## config.mk

```make
export PLATFORM = ihp-sg13g2
export DESIGN_NAME = lsu_byte_seq
export DESIGN_NICKNAME = d
export VERILOG_FILES = /design/src/rtl/lsu_pkg.sv /design/src/rtl/lsu_rd_assemble.sv /design/src/rtl/lsu_byte_seq.sv
export SDC_FILE = /design/constraint.sdc
export NUM_CORES = 1
export LEC_CHECK = 0
export BUFFER_PORTS_ARGS = -buffer_cell sg13g2_buf_2
export CORE_MARGIN = 24
export CORE_UTILIZATION = 55
export CTS_CLUSTER_DIAMETER = 120
export DETAILED_ROUTE_END_ITERATION = 6
export PLACE_DENSITY = 0.81
export SETUP_SLACK_MARGIN = 0.05
export SKIP_CTS_REPAIR_TIMING = 1
export SYNTH_ARGS = -nofsm -noshare
export SYNTH_HDL_FRONTEND = slang
export SYNTH_SLANG_ARGS = --single-unit
```

## constraint.sdc

```tcl
create_clock -name clk -period 2.35 [get_ports clk]
set_input_delay 0 -clock clk [delete_from_list [all_inputs] [get_ports clk]]
set_output_delay 0 -clock clk [all_outputs]
set_load 0.005 [all_outputs]
```

## src/rtl/lsu_pkg.sv

```systemverilog
// Shared types and helpers for the byte-serial load/store sequencer.
package lsu_pkg;

    typedef enum logic [1:0] {
        SZ_BYTE = 2'b00,
        SZ_HALF = 2'b01,
        SZ_WORD = 2'b10,
        SZ_ILL  = 2'b11
    } size_e;

    typedef enum logic [2:0] {
        IDLE,
        WR,
        RD,
        RD_LAST,
        RESP
    } state_e;

    function automatic logic [2:0] beat_count(input size_e sz);
        case (sz)
            SZ_BYTE: beat_count = 3'd1;
            SZ_HALF: beat_count = 3'd2;
            default: beat_count = 3'd4;
        endcase
    endfunction

    function automatic logic is_aligned(input size_e sz, input logic [1:0] lsb);
        case (sz)
            SZ_BYTE: is_aligned = 1'b1;
            SZ_HALF: is_aligned = ~lsb[0];
            SZ_WORD: is_aligned = (lsb == 2'b00);
            default: is_aligned = 1'b0;
        endcase
    endfunction

    // Left-justify store data so the first (most significant) beat sits in [31:24].
    function automatic logic [31:0] justify(input size_e sz, input logic [31:0] d);
        case (sz)
            SZ_BYTE: justify = {d[7:0], 24'h0};
            SZ_HALF: justify = {d[15:0], 16'h0};
            default: justify = d;
        endcase
    endfunction

endpackage

```

## src/rtl/lsu_rd_assemble.sv

```systemverilog
// Load-data assembly: MSB-first byte shift register, extension and the held resp_rdata.
// Sign extension of sub-word loads is compiled in with LSU_SIGN_EXT_EN.
module lsu_rd_assemble
    import lsu_pkg::*;
#(
    parameter int DATA_W = 32
) (
    input  logic              clk,
    input  logic              reset,
    input  logic              shift_en,
    input  logic              finish,
    input  size_e             size,
    input  logic              sign,
    input  logic [7:0]        mem_rdata,
    output logic [DATA_W-1:0] resp_rdata
);

    logic [23:0]       sh;
    logic [31:0]       full;
    logic [DATA_W-1:0] ext;

    // The final byte is still on mem_rdata when the result is latched.
    assign full = {sh, mem_rdata};

`ifndef LSU_SIGN_EXT_EN
    logic unused_sign;
    assign unused_sign = sign;
`endif

    always_comb begin
        ext = full;
        case (size)
            SZ_BYTE: begin
                ext = {24'h0, full[7:0]};
`ifdef LSU_SIGN_EXT_EN
                if (sign) ext = {{24{full[7]}}, full[7:0]};
`endif
            end
            SZ_HALF: begin
                ext = {16'h0, full[15:0]};
`ifdef LSU_SIGN_EXT_EN
                if (sign) ext = {{16{full[15]}}, full[15:0]};
`endif
            end
            default: ;
        endcase
    end

    always_ff @(posedge clk or posedge reset) begin
        if (reset) begin
            sh         <= '0;
            resp_rdata <= '0;
        end else begin
            if (shift_en) sh <= {sh[15:0], mem_rdata};
            if (finish) resp_rdata <= ext;
        end
    end

endmodule

```

## src/rtl/lsu_byte_seq.sv

```systemverilog
// Load/store sequencer to an 8-bit synchronous data memory, big-endian byte beats.
// Optional macro LSU_SIGN_EXT_EN enables req_signed sign extension of sub-word loads.
module lsu_byte_seq
    import lsu_pkg::*;
#(
    parameter int ADDR_W = 8,
    parameter int DATA_W = 32
) (
    input  logic              clk,
    input  logic              reset,
    input  logic              req_valid,
    output logic              req_ready,
    input  logic              req_write,
    input  logic [1:0]        req_size,
    input  logic [ADDR_W-1:0] req_addr,
    input  logic [DATA_W-1:0] req_wdata,
    input  logic              req_signed,
    output logic              resp_valid,
    output logic [DATA_W-1:0] resp_rdata,
    output logic              resp_err,
    output logic              mem_we,
    output logic [ADDR_W-1:0] mem_addr,
    output logic [7:0]        mem_wdata,
    input  logic [7:0]        mem_rdata
);

    state_e            state_q, state_d;
    logic [1:0]        cnt_q, cnt_d;
    logic [1:0]        last_q, last_d;
    logic [DATA_W-1:0] wbuf_q, wbuf_d;
    size_e             size_q, size_d;
    logic              sign_q, sign_d;
    logic              ready_d, valid_d, err_d, we_d;
    logic [ADDR_W-1:0] addr_d;
    logic [7:0]        wdata_d;
    size_e             req_sz;
    logic [DATA_W-1:0] just;
    logic              shift_en, finish;

    assign req_sz = size_e'(req_size);
    assign just   = justify(req_sz, req_wdata);

    // The first read cycle carries no data yet; RD_LAST samples the final byte.
    assign shift_en = (state_q == RD) && (cnt_q != 2'd0);
    assign finish   = (state_q == RD_LAST);

    always_comb begin
        state_d = state_q;
        cnt_d   = cnt_q;
        last_d  = last_q;
        wbuf_d  = wbuf_q;
        size_d  = size_q;
        sign_d  = sign_q;
        ready_d = req_ready;
        valid_d = 1'b0;
        err_d   = 1'b0;
        we_d    = 1'b0;
        addr_d  = mem_addr;
        wdata_d = mem_wdata;
        case (state_q)
            IDLE: begin
                if (req_valid && req_ready) begin
                    ready_d = 1'b0;
                    size_d  = req_sz;
                    sign_d  = req_signed;
                    cnt_d   = 2'd0;
                    last_d  = 2'(beat_count(req_sz) - 3'd1);
                    if (!is_aligned(req_sz, req_addr[1:0])) begin
                        state_d = RESP;
                        valid_d = 1'b1;
                        err_d   = 1'b1;
                    end else if (req_write) begin
                        state_d = WR;
                        we_d    = 1'b1;
                        addr_d  = req_addr;
                        wbuf_d  = just;
                        wdata_d = just[31:24];
                    end else begin
                        state_d = RD;
                        addr_d  = req_addr;
                    end
                end
            end
            WR: begin
                if (cnt_q == last_q) begin
                    state_d = RESP;
                    valid_d = 1'b1;
                end else begin
                    cnt_d   = cnt_q + 2'd1;
                    we_d    = 1'b1;
                    addr_d  = mem_addr + ADDR_W'(1);
                    wdata_d = wbuf_q[23:16];
                    wbuf_d  = wbuf_q << 8;
                end
            end
            RD: begin
                if (cnt_q == last_q) begin
                    state_d = RD_LAST;
                end else begin
                    cnt_d  = cnt_q + 2'd1;
                    addr_d = mem_addr + ADDR_W'(1);
                end
            end
            RD_LAST: begin
                state_d = RESP;
                valid_d = 1'b1;
            end
            RESP: begin
                state_d = IDLE;
                ready_d = 1'b1;
            end
            default: begin
                state_d = IDLE;
                ready_d = 1'b1;
            end
        endcase
    end

    always_ff @(posedge clk or posedge reset) begin
        if (reset) begin
            state_q    <= IDLE;
            cnt_q      <= '0;
            last_q     <= '0;
            wbuf_q     <= '0;
            size_q     <= SZ_BYTE;
            sign_q     <= 1'b0;
            req_ready  <= 1'b1;
            resp_valid <= 1'b0;
            resp_err   <= 1'b0;
            mem_we     <= 1'b0;
            mem_addr   <= '0;
            mem_wdata  <= '0;
        end else begin
            state_q    <= state_d;
            cnt_q      <= cnt_d;
            last_q     <= last_d;
            wbuf_q     <= wbuf_d;
            size_q     <= size_d;
            sign_q     <= sign_d;
            req_ready  <= ready_d;
            resp_valid <= valid_d;
            resp_err   <= err_d;
            mem_we     <= we_d;
            mem_addr   <= addr_d;
            mem_wdata  <= wdata_d;
        end
    end

    lsu_rd_assemble #(
        .DATA_W(DATA_W)
    ) u_asm (
        .clk       (clk),
        .reset     (reset),
        .shift_en  (shift_en),
        .finish    (finish),
        .size      (size_q),
        .sign      (sign_q),
        .mem_rdata (mem_rdata),
        .resp_rdata(resp_rdata)
    );

endmodule

```

After elaboration in Yosys (flattened, before gate mapping) --
Cells that the tools add are included.
Storage, ports and cells: output and inout port bits 52, bits in registers 109, word-level logic and storage cells 92, bits of input ports 55
Cells by class: multiplexer cells 43, reduce and logical (&&, ||, !) cells 17, bitwise gates (word level) 2, equal/unequal tests 14, add/sub/neg operators 3
Operators with widths (count):
- case mux 32 bit (2 select lines) | 2
- 2-to-1 mux 24 bit | 4
- 2-to-1 mux 8 bit | 7
- case mux 24 bit (2 select lines) | 1
- case mux 8 bit (2 select lines) | 2
- 2-to-1 mux 3 bit | 4
- inequality test 2 bit, second input constant | 6
- case mux 3 bit (4 select lines) | 1
- 2-to-1 mux 1 bit | 11
- 2-to-1 mux 2 bit | 5
- adder 8 x 1 -> 8 bit, second input constant | 1
- case mux 2 bit (2 select lines) | 2
- == test 3 x 2 -> 1 bit, second input constant | 2
- logical NOT 2 bit | 3
- case mux 1 bit (3 select lines) | 2
- AND reduction 3 bit | 2
- nonzero test 2 bit | 3
- AND reduction 5 bit | 1
- == test 2 x 1 -> 1 bit, second input constant | 2
- case mux 1 bit (2 select lines) | 2
- AND reduction 2 bit | 2
- AND reduction 4 bit | 1
- == test 3 x 1 -> 1 bit, second input constant | 1
- logical NOT 3 bit | 1
- other kinds (9) | 11

Depth between registers and ports, before layout --
Gate-level depths: netlist (run 1).
depth in word-level cells 7, depth in mapped cells 9, depth with buffers taken out 5

Modules after synthesis --
A second synthesis (run 1) with hierarchy kept.
Unflattened totals: cell total of the unflattened synthesis 457, area total of the unflattened synthesis 9427.2 sq um
By module, submodules not included:
- lsu_byte_seq | area an instance 5368.4 sq um, seq. area each 2596.4 sq um, times used 1, cells an instance 298
- lsu_rd_assemble | area an instance 4058.8 sq um, seq. area each 2743.4 sq um, times used 1, cells an instance 159

Least setup slack after synthesis (run 1) --
OpenSTA, ideal clock, no wires.
kind reg2reg, start register state_q[0], end register mem_wdata[0], cell stages (with the launch flop) 9, path buffers 4, setup time 0.118 ns, data required time 2.232 ns, arrival time 1.021 ns, setup slack 1.211 ns, cells stage by stage dfrbpq_1 buf_16 nor3_2 nand3_1 buf_4 a21o_1 buf_8 buf_16 mux2_1
On the way: longest elaborated chain between the ends 3
RTL lines:
- start: declaration | RTL line lsu_byte_seq.sv:27 | state_e state_q, state_d;
- start signal: assignment | RTL line lsu_byte_seq.sv:134 | state_q <= state_d;
- == test 3 x 1 -> 1 bit or logical NOT 3 bit (tied branches) | RTL line lsu_byte_seq.sv:60 | case (state_q)
- inequality test 2 bit (no source line) or nonzero test 2 bit (tied branches)
- AND reduction 5 bit (no source line)
- end signal: assignment | RTL line lsu_byte_seq.sv:145 | mem_wdata <= wdata_d;
- end: declaration | RTL line lsu_byte_seq.sv:23 | output logic [7:0] mem_wdata,
Parallel ways exist; a longest one is shown, timed or not. A chain may end at the register's enable or synchronous reset.

Final worst setup path (run 1) --
start register state_q[0], end register wbuf_q[8]
On the way: longest elaborated chain between the ends 3
RTL lines:
- == test 3 x 1 -> 1 bit or logical NOT 3 bit (tied branches) | RTL line lsu_byte_seq.sv:60
- inequality test 2 bit (no source line) or nonzero test 2 bit (tied branches)
- AND reduction 5 bit (no source line)
- end signal: assignment | RTL line lsu_byte_seq.sv:137 | wbuf_q <= wbuf_d;
- end: declaration | RTL line lsu_byte_seq.sv:30 | logic [DATA_W-1:0] wbuf_q, wbuf_d;
Parallel ways exist; a longest one is shown, timed or not.

==> impl_metrics.py, run 1 <==
metrics = {
    "status": {
        "status": "finished with violations",
        "violations": "fanout limit",
    },
    "detailed_routing": {
        "drt_iter0_drc": 293,
        "vias": 3988,
        "drt-total-wl_microns": 17600,
        "ant_nets": 0,
        "detail_route.wirelength.metal2_microns": 9770,
        "wl_per_cell_microns": 26.5,
        "wl_metal4_microns": 453,
        "via_per_inst": 6.02,
        "drc": 0,
        "firstDrtPassIters": 4,
        "dr_wl_metal3_microns": 7350,
    },
    "floorplanning": {
        "io_pins": 107,
        "die_w_microns": 179,
        "start_util_pct": 57.9,
        "die_y_microns": 179,
        "nWellTaps": 0,
        "core.rowCount": 33,
        "core-area_sq_um": 16300,
        "dieArea_sq_um": 32000,
    },
    "timing": {
        "worst_slack_ns": 0.759,
        "relSlewSlack_pct": 84.7,
        "timing.final.crit_share_pct": 67.7,
        "max_freq_mhz": 629,
        "worst_hold_slack_ns": 0.0209,
        "fin_skew_ns": 0.00432,
        "timing.final.max_slew_violations": 0,
        "min_period_ns": 1.59,
        "fin_tns_setup_ns": 0,
        "finalSetupViolCount": 0,
        "finalHoldViolations": 0,
        "worst_pin_slew_ns": 0.383,
        "rsz0062_at_grt": "false",
        "drv_fanout": 1,
    },
    "worst_setup_path": {
        "crit_path_top_delay_cell": "buf_1",
        "path_max_fanout": 8,
        "slowest_delay_ns": 0.25,
        "crit_path_cell_trace": "buf_1 > nand2b_1 > a21oi_1 > a21o_1 > buf_1 > buf_1 > mux2_1",
        "cp.arrival_ns": 1.81,
        "crit_family": "buffers and inverters",
        "critPathKind": "reg -> reg",
        "cp_num_cells": 7,
        "critPathLaunchType": "flop",
        "required_ns": 2.57,
        "end_kind": "flop",
        "reg2reg_depth": 7,
        "critPathMostFrequentCell": "buf_1",
        "critPathBufInv": 3,
    },
    "hold_path": {
        "holdPathStages": 4,
        "hp-class": "in -> reg",
    },
    "placed_design": {
        "io_buffer_count": 105,
        "gp_congestion": 0.535,
        "dp_slack_ns": 0.756,
        "hpwl_microns": 13700,
        "dpl_cell_area_sq_um": 10300,
        "placed_cells": 607,
    },
    "finish": {
        "antenna_cells": 0,
        "layout-drive-gt1-share_pct": 19.3,
        "area_delta_synth_final_pct": 19.2,
        "seq_area_sq_um": 5290,
        "fin_cells": 663,
        "final_cell_area_sq_um": 11200,
        "nNetsFinal": 716,
        "fillers": 736,
        "multi_input_area_sq_um": 3500,
    },
    "grt": {
        "antenna_found_initial": 0,
        "grt_overflow": 0,
        "grt_usage_pct": 7.18,
        "grt_max_degree": 17,
        "grt_pass1_wl_microns": 26100,
        "grt_pass1_vias": 3965,
    },
    "power": {
        "internal-power_mw": 4.75,
        "p_clk_share_pct": 15.2,
        "seqPwrFrac_pct": 59.7,
        "p_sw_mw": 1.42,
        "power.leakage_nw": 398,
        "powerDensity_nw_per_um2": 549,
        "swShare_pct": 23.0,
        "share_comb_of_total_power_pct": 25.1,
        "irDropWorstVdd_mv": 5.60,
    },
    "cts": {
        "clockBufferDepth": 2,
        "clk_pin_slew_worst_paths_ns": 0.04,
        "cts_buffers": 17,
        "cts_sinks": 108,
        "root_buffer": "buf_4",
        "htree_levels": 4,
        "cts_tree": "built",
        "clkLatencyLatePin_ns": 0.34,
    },
    "run": {
        "drv_cap": 0,
    },
    "synth": {
        "synth.top_cell.area_share_pct": 56.1,
        "yosys_warnings": 1,
        "synth_area_sq_um": 9430,
        "synth-seq-area-share_pct": 56.1,
        "syn_nets": 533,
        "syn_inst": 478,
        "synth_largest_area_cell": "dfrbpq_1",
        "synth_area_per_cell_sq_um": 19.7,
        "synthTopCellsByArea": "dfrbpq_1 (56%), mux2_1 (14%), nand2_1 (5.6%)",
        "ys_ff_latch": 108,
        "synth_cell_types": 28,
    },
}
[per-layer routing]
metal   up-vias  share of wire (%)  global-route usage (%)
Metal1     2079                  -                       -
Metal2     1812                 56                    18.9
Metal3       97                 42                    10.7
Metal4        0                2.6                       0
Metal5        -                  0                       0
[placed cells by master, fill, tap and decap left out, types with 16 or more instances in the layout]
cell type and n:
dlygate4sd3_1 35, o21ai_1 56, nor2_1 21, buf_1 57, a21oi_1 26, dfrbpq_1 108
buf_2 106, mux2_1 75, buf_8 16, inv_1 21, nand2_1 73
[cells by family after synthesis]
logic type / synth area share, %
compound gates: 10.3
xor+xnor: 0.308
buf+inv: 6.83
flops: 56.1
mux: 14.4
simple gates: 12.1
[worst reg2reg max path, stage by stage, from the launching register on]
cell and delay [ns]:
dfrbpq_1 0.19, buf_1 0.14, nand2b_1 0.22, a21oi_1 0.10
a21o_1 0.16, buf_1 0.21, buf_1 0.25, mux2_1 0.21
[final timing paths]
path / from / endpoint / slack (ns)
max: state_q[0] / wbuf_q[8] / 0.76
max in group asynchronous: reset / mem_we / 1.30
min: req_wdata[16] / wbuf_q[16] / 0.02
min reg2reg: u_asm.resp_rdata[30] / u_asm.resp_rdata[30] / 0.28
max reg2reg: state_q[0] / wbuf_q[8] / 0.76
min in group asynchronous: reset / u_asm.sh[5] / 0.36
[synthesized netlist by cell type]
| cell | number |
|---|---|
| buf_1 | 17 |
| a22oi_1 | 11 |
| nand4_1 | 3 |
| buf_16 | 5 |
| nand2_1 | 73 |
| buf_8 | 6 |
| and3_1 | 1 |
| a21o_1 | 6 |
| mux2_1 | 75 |
| a21oi_1 | 26 |
| dfrbpq_1 | 108 |
| nor2_1 | 21 |
| xnor2_1 | 2 |
| inv_1 | 17 |
| and2_1 | 9 |
| nor3_2 | 2 |
| nor3_1 | 1 |
| nand3_1 | 5 |
| o21ai_1 | 56 |
| nor2b_1 | 14 |
| buf_2 | 5 |
| and4_1 | 1 |
| buf_4 | 1 |
| nor2_2 | 2 |
| a21oi_2 | 1 |
| a221oi_1 | 1 |
| nand2b_1 | 7 |
| or2_1 | 2 |
[power groups by stage]
stage / Sequential (mW) / Clock [mW] / Combinational (mW)
after floorplan: 3.64 / 0 / 1.29
after global placement: 3.70 / 0 / 1.46
after detailed placement: 3.72 / 0 / 1.52
after CTS: 3.70 / 0.955 / 1.52
after global routing: 3.75 / 1.01 / 1.72
final: 3.69 / 0.936 / 1.55
[through the flow]
stage          total power, mW  util [%]
6_report                  6.17      69.0
5_1_grt                   6.48      69.0
4_1_cts                   6.17      65.5
3_5_place_dp              5.24      63.0
3_3_place_gp              5.17      63.0
2_1_floorplan             4.93         -
[layout make-up]
type                    instances  share of cell area (%)
repair buffers                198                    17.3
clock inverters                 4                   0.194
inverters                      17                   0.823
clock buffers                  17                    3.49
flip-flops and latches        108                    47.1
multi-input cells             319                    31.1
[state kept, by name, summed over array words and instances (netlist names)]
name	flops
u_asm.resp_rdata	32
cnt_q	2
wbuf_q	24
state_q	3
size_q	1
mem_addr	8
last_q	2
mem_wdata	8
resp_valid	1
resp_err	1
mem_we	1
u_asm.sh	24
req_ready	1
No activity file was read; power rests on OpenSTA's default activity.
==> run 2: changes to the inputs <==
- clock period: 2.35 -> 1.6 ns (I/O delays scaled with it)
==> run 2 against run 1 <==
The flow still finishes with violations (fanout limit). Via count decreased by 0.38%. Setup slack got worse by 0.54 ns. Combinational power increased by 50%. Register-to-register slack got worse by 0.54 ns. Cell count increased by 0.60%. Die area unchanged. Flip-flop and latch count unchanged. Clock power increased by 47%. Hold slack got worse by 0.0013 ns. Global-route usage increased by 0.11 points. Sequential share of layout area decreased by 0.40 points. Routed wire length increased by 2.2%. Critical path type unchanged. Largest cell class unchanged. Highest routed layer unchanged.
==> impl_metrics.py, run 2 (same netlist as run 1, synthesis figures left out) <==
metrics = {
    "status": {
        "status": "finished with violations",
        "violations": "fanout limit",
    },
    "floorplanning": {
        "nWellTaps": 0,
        "dieArea_sq_um": 32000,
        "core.rowCount": 33,
        "die_y_microns": 179,
        "start_util_pct": 57.9,
        "die_w_microns": 179,
        "core-area_sq_um": 16300,
        "io_pins": 107,
    },
    "cts": {
        "cts_buffers": 17,
        "htree_levels": 4,
        "clk_pin_slew_worst_paths_ns": 0.04,
        "clockBufferDepth": 2,
        "clkLatencyLatePin_ns": 0.34,
        "cts_sinks": 108,
        "root_buffer": "buf_4",
        "cts_tree": "built",
    },
    "finish": {
        "multi_input_area_sq_um": 3500,
        "final_cell_area_sq_um": 11300,
        "largest_reg_flops": 32,
        "nNetsFinal": 720,
        "seq_area_sq_um": 5290,
        "antenna_cells": 0,
        "final_common_cell": "buf_2",
        "area_delta_synth_final_pct": 20.2,
        "layout-drive-gt1-share_pct": 20.4,
        "fillers": 725,
        "layout_common_cells": "buf_2 (110), dfrbpq_1 (108), mux2_1 (75), nand2_1 (73), o21ai_1 (56)",
        "top_regs": "u_asm.resp_rdata x32, u_asm.sh x24, wbuf_q x24",
        "top_register": "u_asm.resp_rdata",
    },
    "timing": {
        "worst_pin_slew_ns": 0.299,
        "timing.final.crit_share_pct": 86.1,
        "drv_fanout": 1,
        "relSlewSlack_pct": 88.1,
        "max_freq_mhz": 726,
        "rsz0062_at_grt": "false",
        "finalHoldViolations": 0,
        "fin_skew_ns": 0.00454,
        "worst_hold_slack_ns": 0.0195,
        "fin_tns_setup_ns": 0,
        "timing.final.max_slew_violations": 0,
        "min_period_ns": 1.38,
        "worst_slack_ns": 0.222,
        "finalSetupViolCount": 0,
    },
    "grt": {
        "grt_pass1_wl_microns": 26600,
        "antenna_found_initial": 0,
        "grt_pass1_vias": 3993,
        "grt_usage_pct": 7.28,
        "grt_max_degree": 17,
        "grt_overflow": 0,
    },
    "power": {
        "powerDensity_nw_per_um2": 805,
        "irDropWorstVdd_mv": 11.2,
        "power.leakage_nw": 397,
    },
    "placed_design": {
        "gp_congestion": 0.535,
        "dpl_cell_area_sq_um": 10300,
        "dp_slack_ns": 0.235,
        "io_buffer_count": 105,
        "hpwl_microns": 13800,
    },
    "worst_setup_path": {
        "rrSetupSlack_ns": 0.22,
        "slowest_delay_ns": 0.23,
        "critPathLaunchType": "flop",
        "required_ns": 1.82,
        "crit_path_top_delay_cell": "dfrbpq_1",
        "r2r-start": "state_q[2]",
        "critPathKind": "reg -> reg",
        "critPathBufInv": 1,
        "cp.arrival_ns": 1.60,
        "reg2reg_depth": 6,
        "end_kind": "flop",
        "r2r-end": "wbuf_q[4]",
        "crit_family": "compound AO/OA/AOI/OAI gates",
        "path_max_fanout": 8,
        "crit_path_cell_trace": "nor2_2 > nand2b_1 > a21oi_1 > a21o_1 > buf_2 > mux2_1",
    },
    "detailed_routing": {
        "drc": 0,
        "wl_per_cell_microns": 26.9,
        "via_per_inst": 5.96,
        "ant_nets": 0,
        "drt_iter0_drc": 218,
        "firstDrtPassIters": 4,
        "vias": 3973,
        "drt-total-wl_microns": 18000,
    },
    "run": {
        "drv_cap": 0,
    },
    "hold_path": {
        "min_to": "wbuf_q[20]",
        "hp-start": "req_wdata[20]",
        "hp-class": "in -> reg",
        "holdPathStages": 4,
    },
}
-- run 2: worst register-to-register path, stage by stage (launching register included) --
cell and delay (ns):
dfrbpq_1 0.23, nor2_2 0.11, nand2b_1 0.20, a21oi_1 0.11
a21o_1 0.22, buf_2 0.19, mux2_1 0.20
-- run 2: per-stage QoR --
stage          std cells  util [%]  total power [mW]
6_report             667      69.6              9.13
5_1_grt              667      69.6              9.57
4_1_cts              630      65.9              9.11
3_5_place_dp         609      63.4              7.74
3_3_place_gp         609      63.4              7.63
2_1_floorplan        478         -              7.23
-- run 2: power breakdown --
group	total [mW]	switching [mW]	internal [mW]
Clock	1.38	0.613	0.763
Combinational	2.32	1.07	1.25
Sequential	5.43	0.434	5.00
-- run 2: routing by layer --
metal	global-route usage (%)	routed length, microns
Metal2	18.7	9990
Metal3	11.3	7670
Metal4	0	303
Metal5	0	0
-- run 2: how the worst max path moves through the flow --
| stage | start | to | slack, ns | cells past startpoint |
|---|---|---|---|---|
| floorplan | reset | cnt_q[0] | 0.45 | 1 |
| global placement | state_q[2] | wbuf_q[1] | 0.28 | 6 |
| detailed placement | state_q[2] | wbuf_q[1] | 0.24 | 6 |
| CTS | state_q[2] | wbuf_q[16] | 0.23 | 6 |
| global route | state_q[2] | wbuf_q[16] | 0.13 | 6 |
| finish | state_q[2] | wbuf_q[4] | 0.22 | 6 |
-- run 2: final cells by class --
class / instances / share of cell area, %
Sequential cell: 108 / 46.7
Clock inverter: 4 / 0.192
Multi-Input combinational cell: 319 / 30.9
Clock buffer: 17 / 3.46
Timing Repair Buffer: 202 / 18.0
Inverter: 17 / 0.832
==> run 3: changes to the inputs <==
- ABC_AREA: unset -> 1
- PLACE_DENSITY: 0.81 -> 0.82
==> run 3 against run 2 <==
The run still ends with fanout limit unresolved. Routed wire length grew 7.5%. Maximum frequency grew 1.3%. Area after synthesis shrank 3.0%.
==> impl_metrics.py, run 3 <==
metrics = {
    "floorplanning": {
        "die_y_microns": 177,
        "start_util_pct": 57.0,
        "core.rowCount": 33,
        "dieArea_sq_um": 31300,
        "nWellTaps": 0,
        "core-area_sq_um": 16000,
        "die_w_microns": 177,
        "io_pins": 107,
    },
    "synth": {
        "synthTopCellsByArea": "dfrbpq_1 (58%), o21ai_1 (7.8%), nand2_1 (7.4%)",
        "syn_nets": 629,
        "yosys_most_used_dff": "dfrbpq_1",
        "yosysMostFrequentCell": "dfrbpq_1",
        "ys_ff_latch": 108,
        "synth_cell_types": 25,
        "synth_largest_area_cell": "dfrbpq_1",
        "synth-seq-area-share_pct": 57.8,
        "synth_area_per_cell_sq_um": 15.9,
        "syn_inst": 574,
        "netlist_top_cells_count": "dfrbpq_1 (108), nand2_1 (93), o21ai_1 (79), inv_1 (76), nand3_1 (45)",
        "synth_area_sq_um": 9150,
        "yosys_warnings": 1,
        "synth.top_cell.area_share_pct": 57.8,
    },
    "finish": {
        "fillers": 712,
        "multi_input_area_sq_um": 3070,
        "area_delta_synth_final_pct": 25.8,
        "layout_common_cells": "buf_2 (109), dfrbpq_1 (108), nand2_1 (93), o21ai_1 (79), inv_1 (78)",
        "final_common_cell": "buf_2",
        "top_register": "u_asm.resp_rdata",
        "largest_reg_flops": 32,
        "top_regs": "u_asm.resp_rdata x32, u_asm.sh x24, wbuf_q x24",
        "layout-drive-gt1-share_pct": 18.3,
        "seq_area_sq_um": 5290,
        "antenna_cells": 0,
        "nNetsFinal": 838,
    },
    "hold_path": {
        "hp-start": "req_wdata[26]",
        "min_to": "mem_wdata[2]",
        "holdPathStages": 5,
        "hp-class": "in -> reg",
    },
    "power": {
        "powerDensity_nw_per_um2": 817,
        "share_comb_of_total_power_pct": 25.2,
        "power_mw": 9.41,
        "internal-power_mw": 7.00,
        "p_sw_mw": 2.41,
        "irDropWorstVdd_mv": 14.3,
        "seqPwrFrac_pct": 60.1,
        "swShare_pct": 25.6,
        "power.leakage_nw": 369,
        "p_clk_share_pct": 14.8,
    },
    "detailed_routing": {
        "wl_metal4_microns": 571,
        "drt-total-wl_microns": 19300,
        "ant_nets": 0,
        "vias": 4589,
        "top_layer_used": "Metal4",
        "via_per_inst": 5.85,
        "wl_per_cell_microns": 24.6,
        "firstDrtPassIters": 4,
        "drc": 0,
        "dr_wl_metal3_microns": 7790,
        "detail_route.wirelength.metal2_microns": 10900,
        "drt_iter0_drc": 236,
    },
    "timing": {
        "worst_pin_slew_ns": 0.253,
        "min_period_ns": 1.36,
        "finalHoldViolations": 0,
        "timing.final.max_slew_violations": 0,
        "worst_slack_ns": 0.240,
        "finalSetupViolCount": 0,
        "max_freq_mhz": 735,
        "timing.final.crit_share_pct": 85.0,
        "fin_tns_setup_ns": 0,
        "rsz0062_at_grt": "false",
        "fin_skew_ns": 0.00484,
        "relSlewSlack_pct": 89.9,
        "drv_fanout": 1,
    },
    "worst_setup_path": {
        "end_kind": "flop",
        "slowest_delay_ns": 0.21,
        "r2r-end": "wbuf_q[11]",
        "critPathLaunchType": "flop",
        "reg2reg_depth": 7,
        "crit_family": "simple AND/OR/NAND/NOR gates",
        "rrSetupSlack_ns": 0.24,
        "crit_path_top_delay_cell": "dfrbpq_1",
        "critPathKind": "reg -> reg",
        "crit_path_cell_trace": "nor3_2 > nand2_1 > nand2_1 > nand2_2 > buf_8 > buf_1 > o21ai_1",
        "critPathMostFrequentCell": "nand2_1",
        "path_max_fanout": 8,
        "required_ns": 1.80,
        "r2r-start": "state_q[2]",
        "critPathBufInv": 2,
        "cp.arrival_ns": 1.56,
    },
    "status": {
        "violations": "fanout limit",
        "status": "finished with violations",
    },
    "grt": {
        "grt_max_degree": 17,
        "grt_pass1_vias": 4437,
        "grt_usage_pct": 7.87,
        "grt_pass1_wl_microns": 28300,
        "antenna_found_initial": 0,
        "grt_overflow": 0,
    },
    "placed_design": {
        "dp_slack_ns": 0.210,
        "hpwl_microns": 14300,
        "io_buffer_count": 105,
        "gp_congestion": 0.544,
    },
    "cts": {
        "root_buffer": "buf_4",
        "htree_levels": 4,
        "cts_sinks": 108,
        "clockBufferDepth": 2,
        "clkLatencyLatePin_ns": 0.34,
        "cts_tree": "built",
        "clk_pin_slew_worst_paths_ns": 0.04,
        "cts_buffers": 17,
    },
    "run": {
        "drv_cap": 0,
    },
}
==> run 3: cell count changes after synthesis, moves of 16 or more <==
cell and delta:
a21oi_1 +16, nand2_1 +20, inv_1 +59, o21ai_1 +23
mux2_1 -75, nor2_1 +20, nand3_1 +40
==> run 3: worst max-delay path by stage <==
stage                     from    endpoint  slack, ns  cells past startpoint
floorplan                reset    cnt_q[0]       0.45                      1
global placement    state_q[2]   wbuf_q[9]       0.29                      9
detailed placement  state_q[2]   wbuf_q[9]       0.21                      9
CTS                 state_q[2]   wbuf_q[9]       0.20                      9
global route        state_q[2]  wbuf_q[11]       0.11                      7
finish              state_q[2]  wbuf_q[11]       0.24                      7
==> run 3: worst register-to-register path: stages (launching register included) <==
cell and delay [ns]:
dfrbpq_1 0.21, nor3_2 0.18, nand2_1 0.18, nand2_1 0.09, nand2_2 0.16, buf_8 0.13, buf_1 0.13, o21ai_1 0.13
==> run 3: routing by layer <==
layer,track usage (%),up-vias
Metal1,-,2384
Metal2,20.4,2082
Metal3,12.0,123
Metal4,0.0723,0
Metal5,0,-
==> run 3: logic make-up after synthesis <==
kind of cell / count (synthesis) / synth area share (%)
xor+xnor: 4 / 0.634
flops: 108 / 57.8
compound gates: 147 / 15.1
buf+inv: 114 / 8.68
simple gates: 201 / 17.8
==> run 3: cell type report <==
class	count	area share [%]
Timing Repair Buffer	226	20.0
Clock inverter	4	0.189
Inverter	78	3.81
Multi-Input combinational cell	352	26.6
Sequential cell	108	45.9
Clock buffer	17	3.40
==> run 3: metrics by stage <==
stage / instances / cell area (sq um) / utilization (%) / hold slack, ns
6_report: 785 / 11500 / 71.8 / 0.0279
5_1_grt: 785 / 11500 / 71.8 / 0.00998
4_1_cts: 737 / 10700 / 66.9 / -0.162
3_5_place_dp: 716 / 10300 / 64.3 / 0.199
3_3_place_gp: 716 / 10300 / 64.3 / 0.196
2_1_floorplan: 574 / 9150 / - / 0.109
==> run 3: power by group through the flow <==
stage / sequential [mW] / combinational, mW / clock (mW)
after floorplan: 5.58 / 1.42 / 0
after global placement: 5.64 / 2.17 / 0
after detailed placement: 5.68 / 2.27 / 0
after CTS: 5.65 / 2.29 / 1.41
after global routing: 5.74 / 2.66 / 1.52
final: 5.65 / 2.37 / 1.39
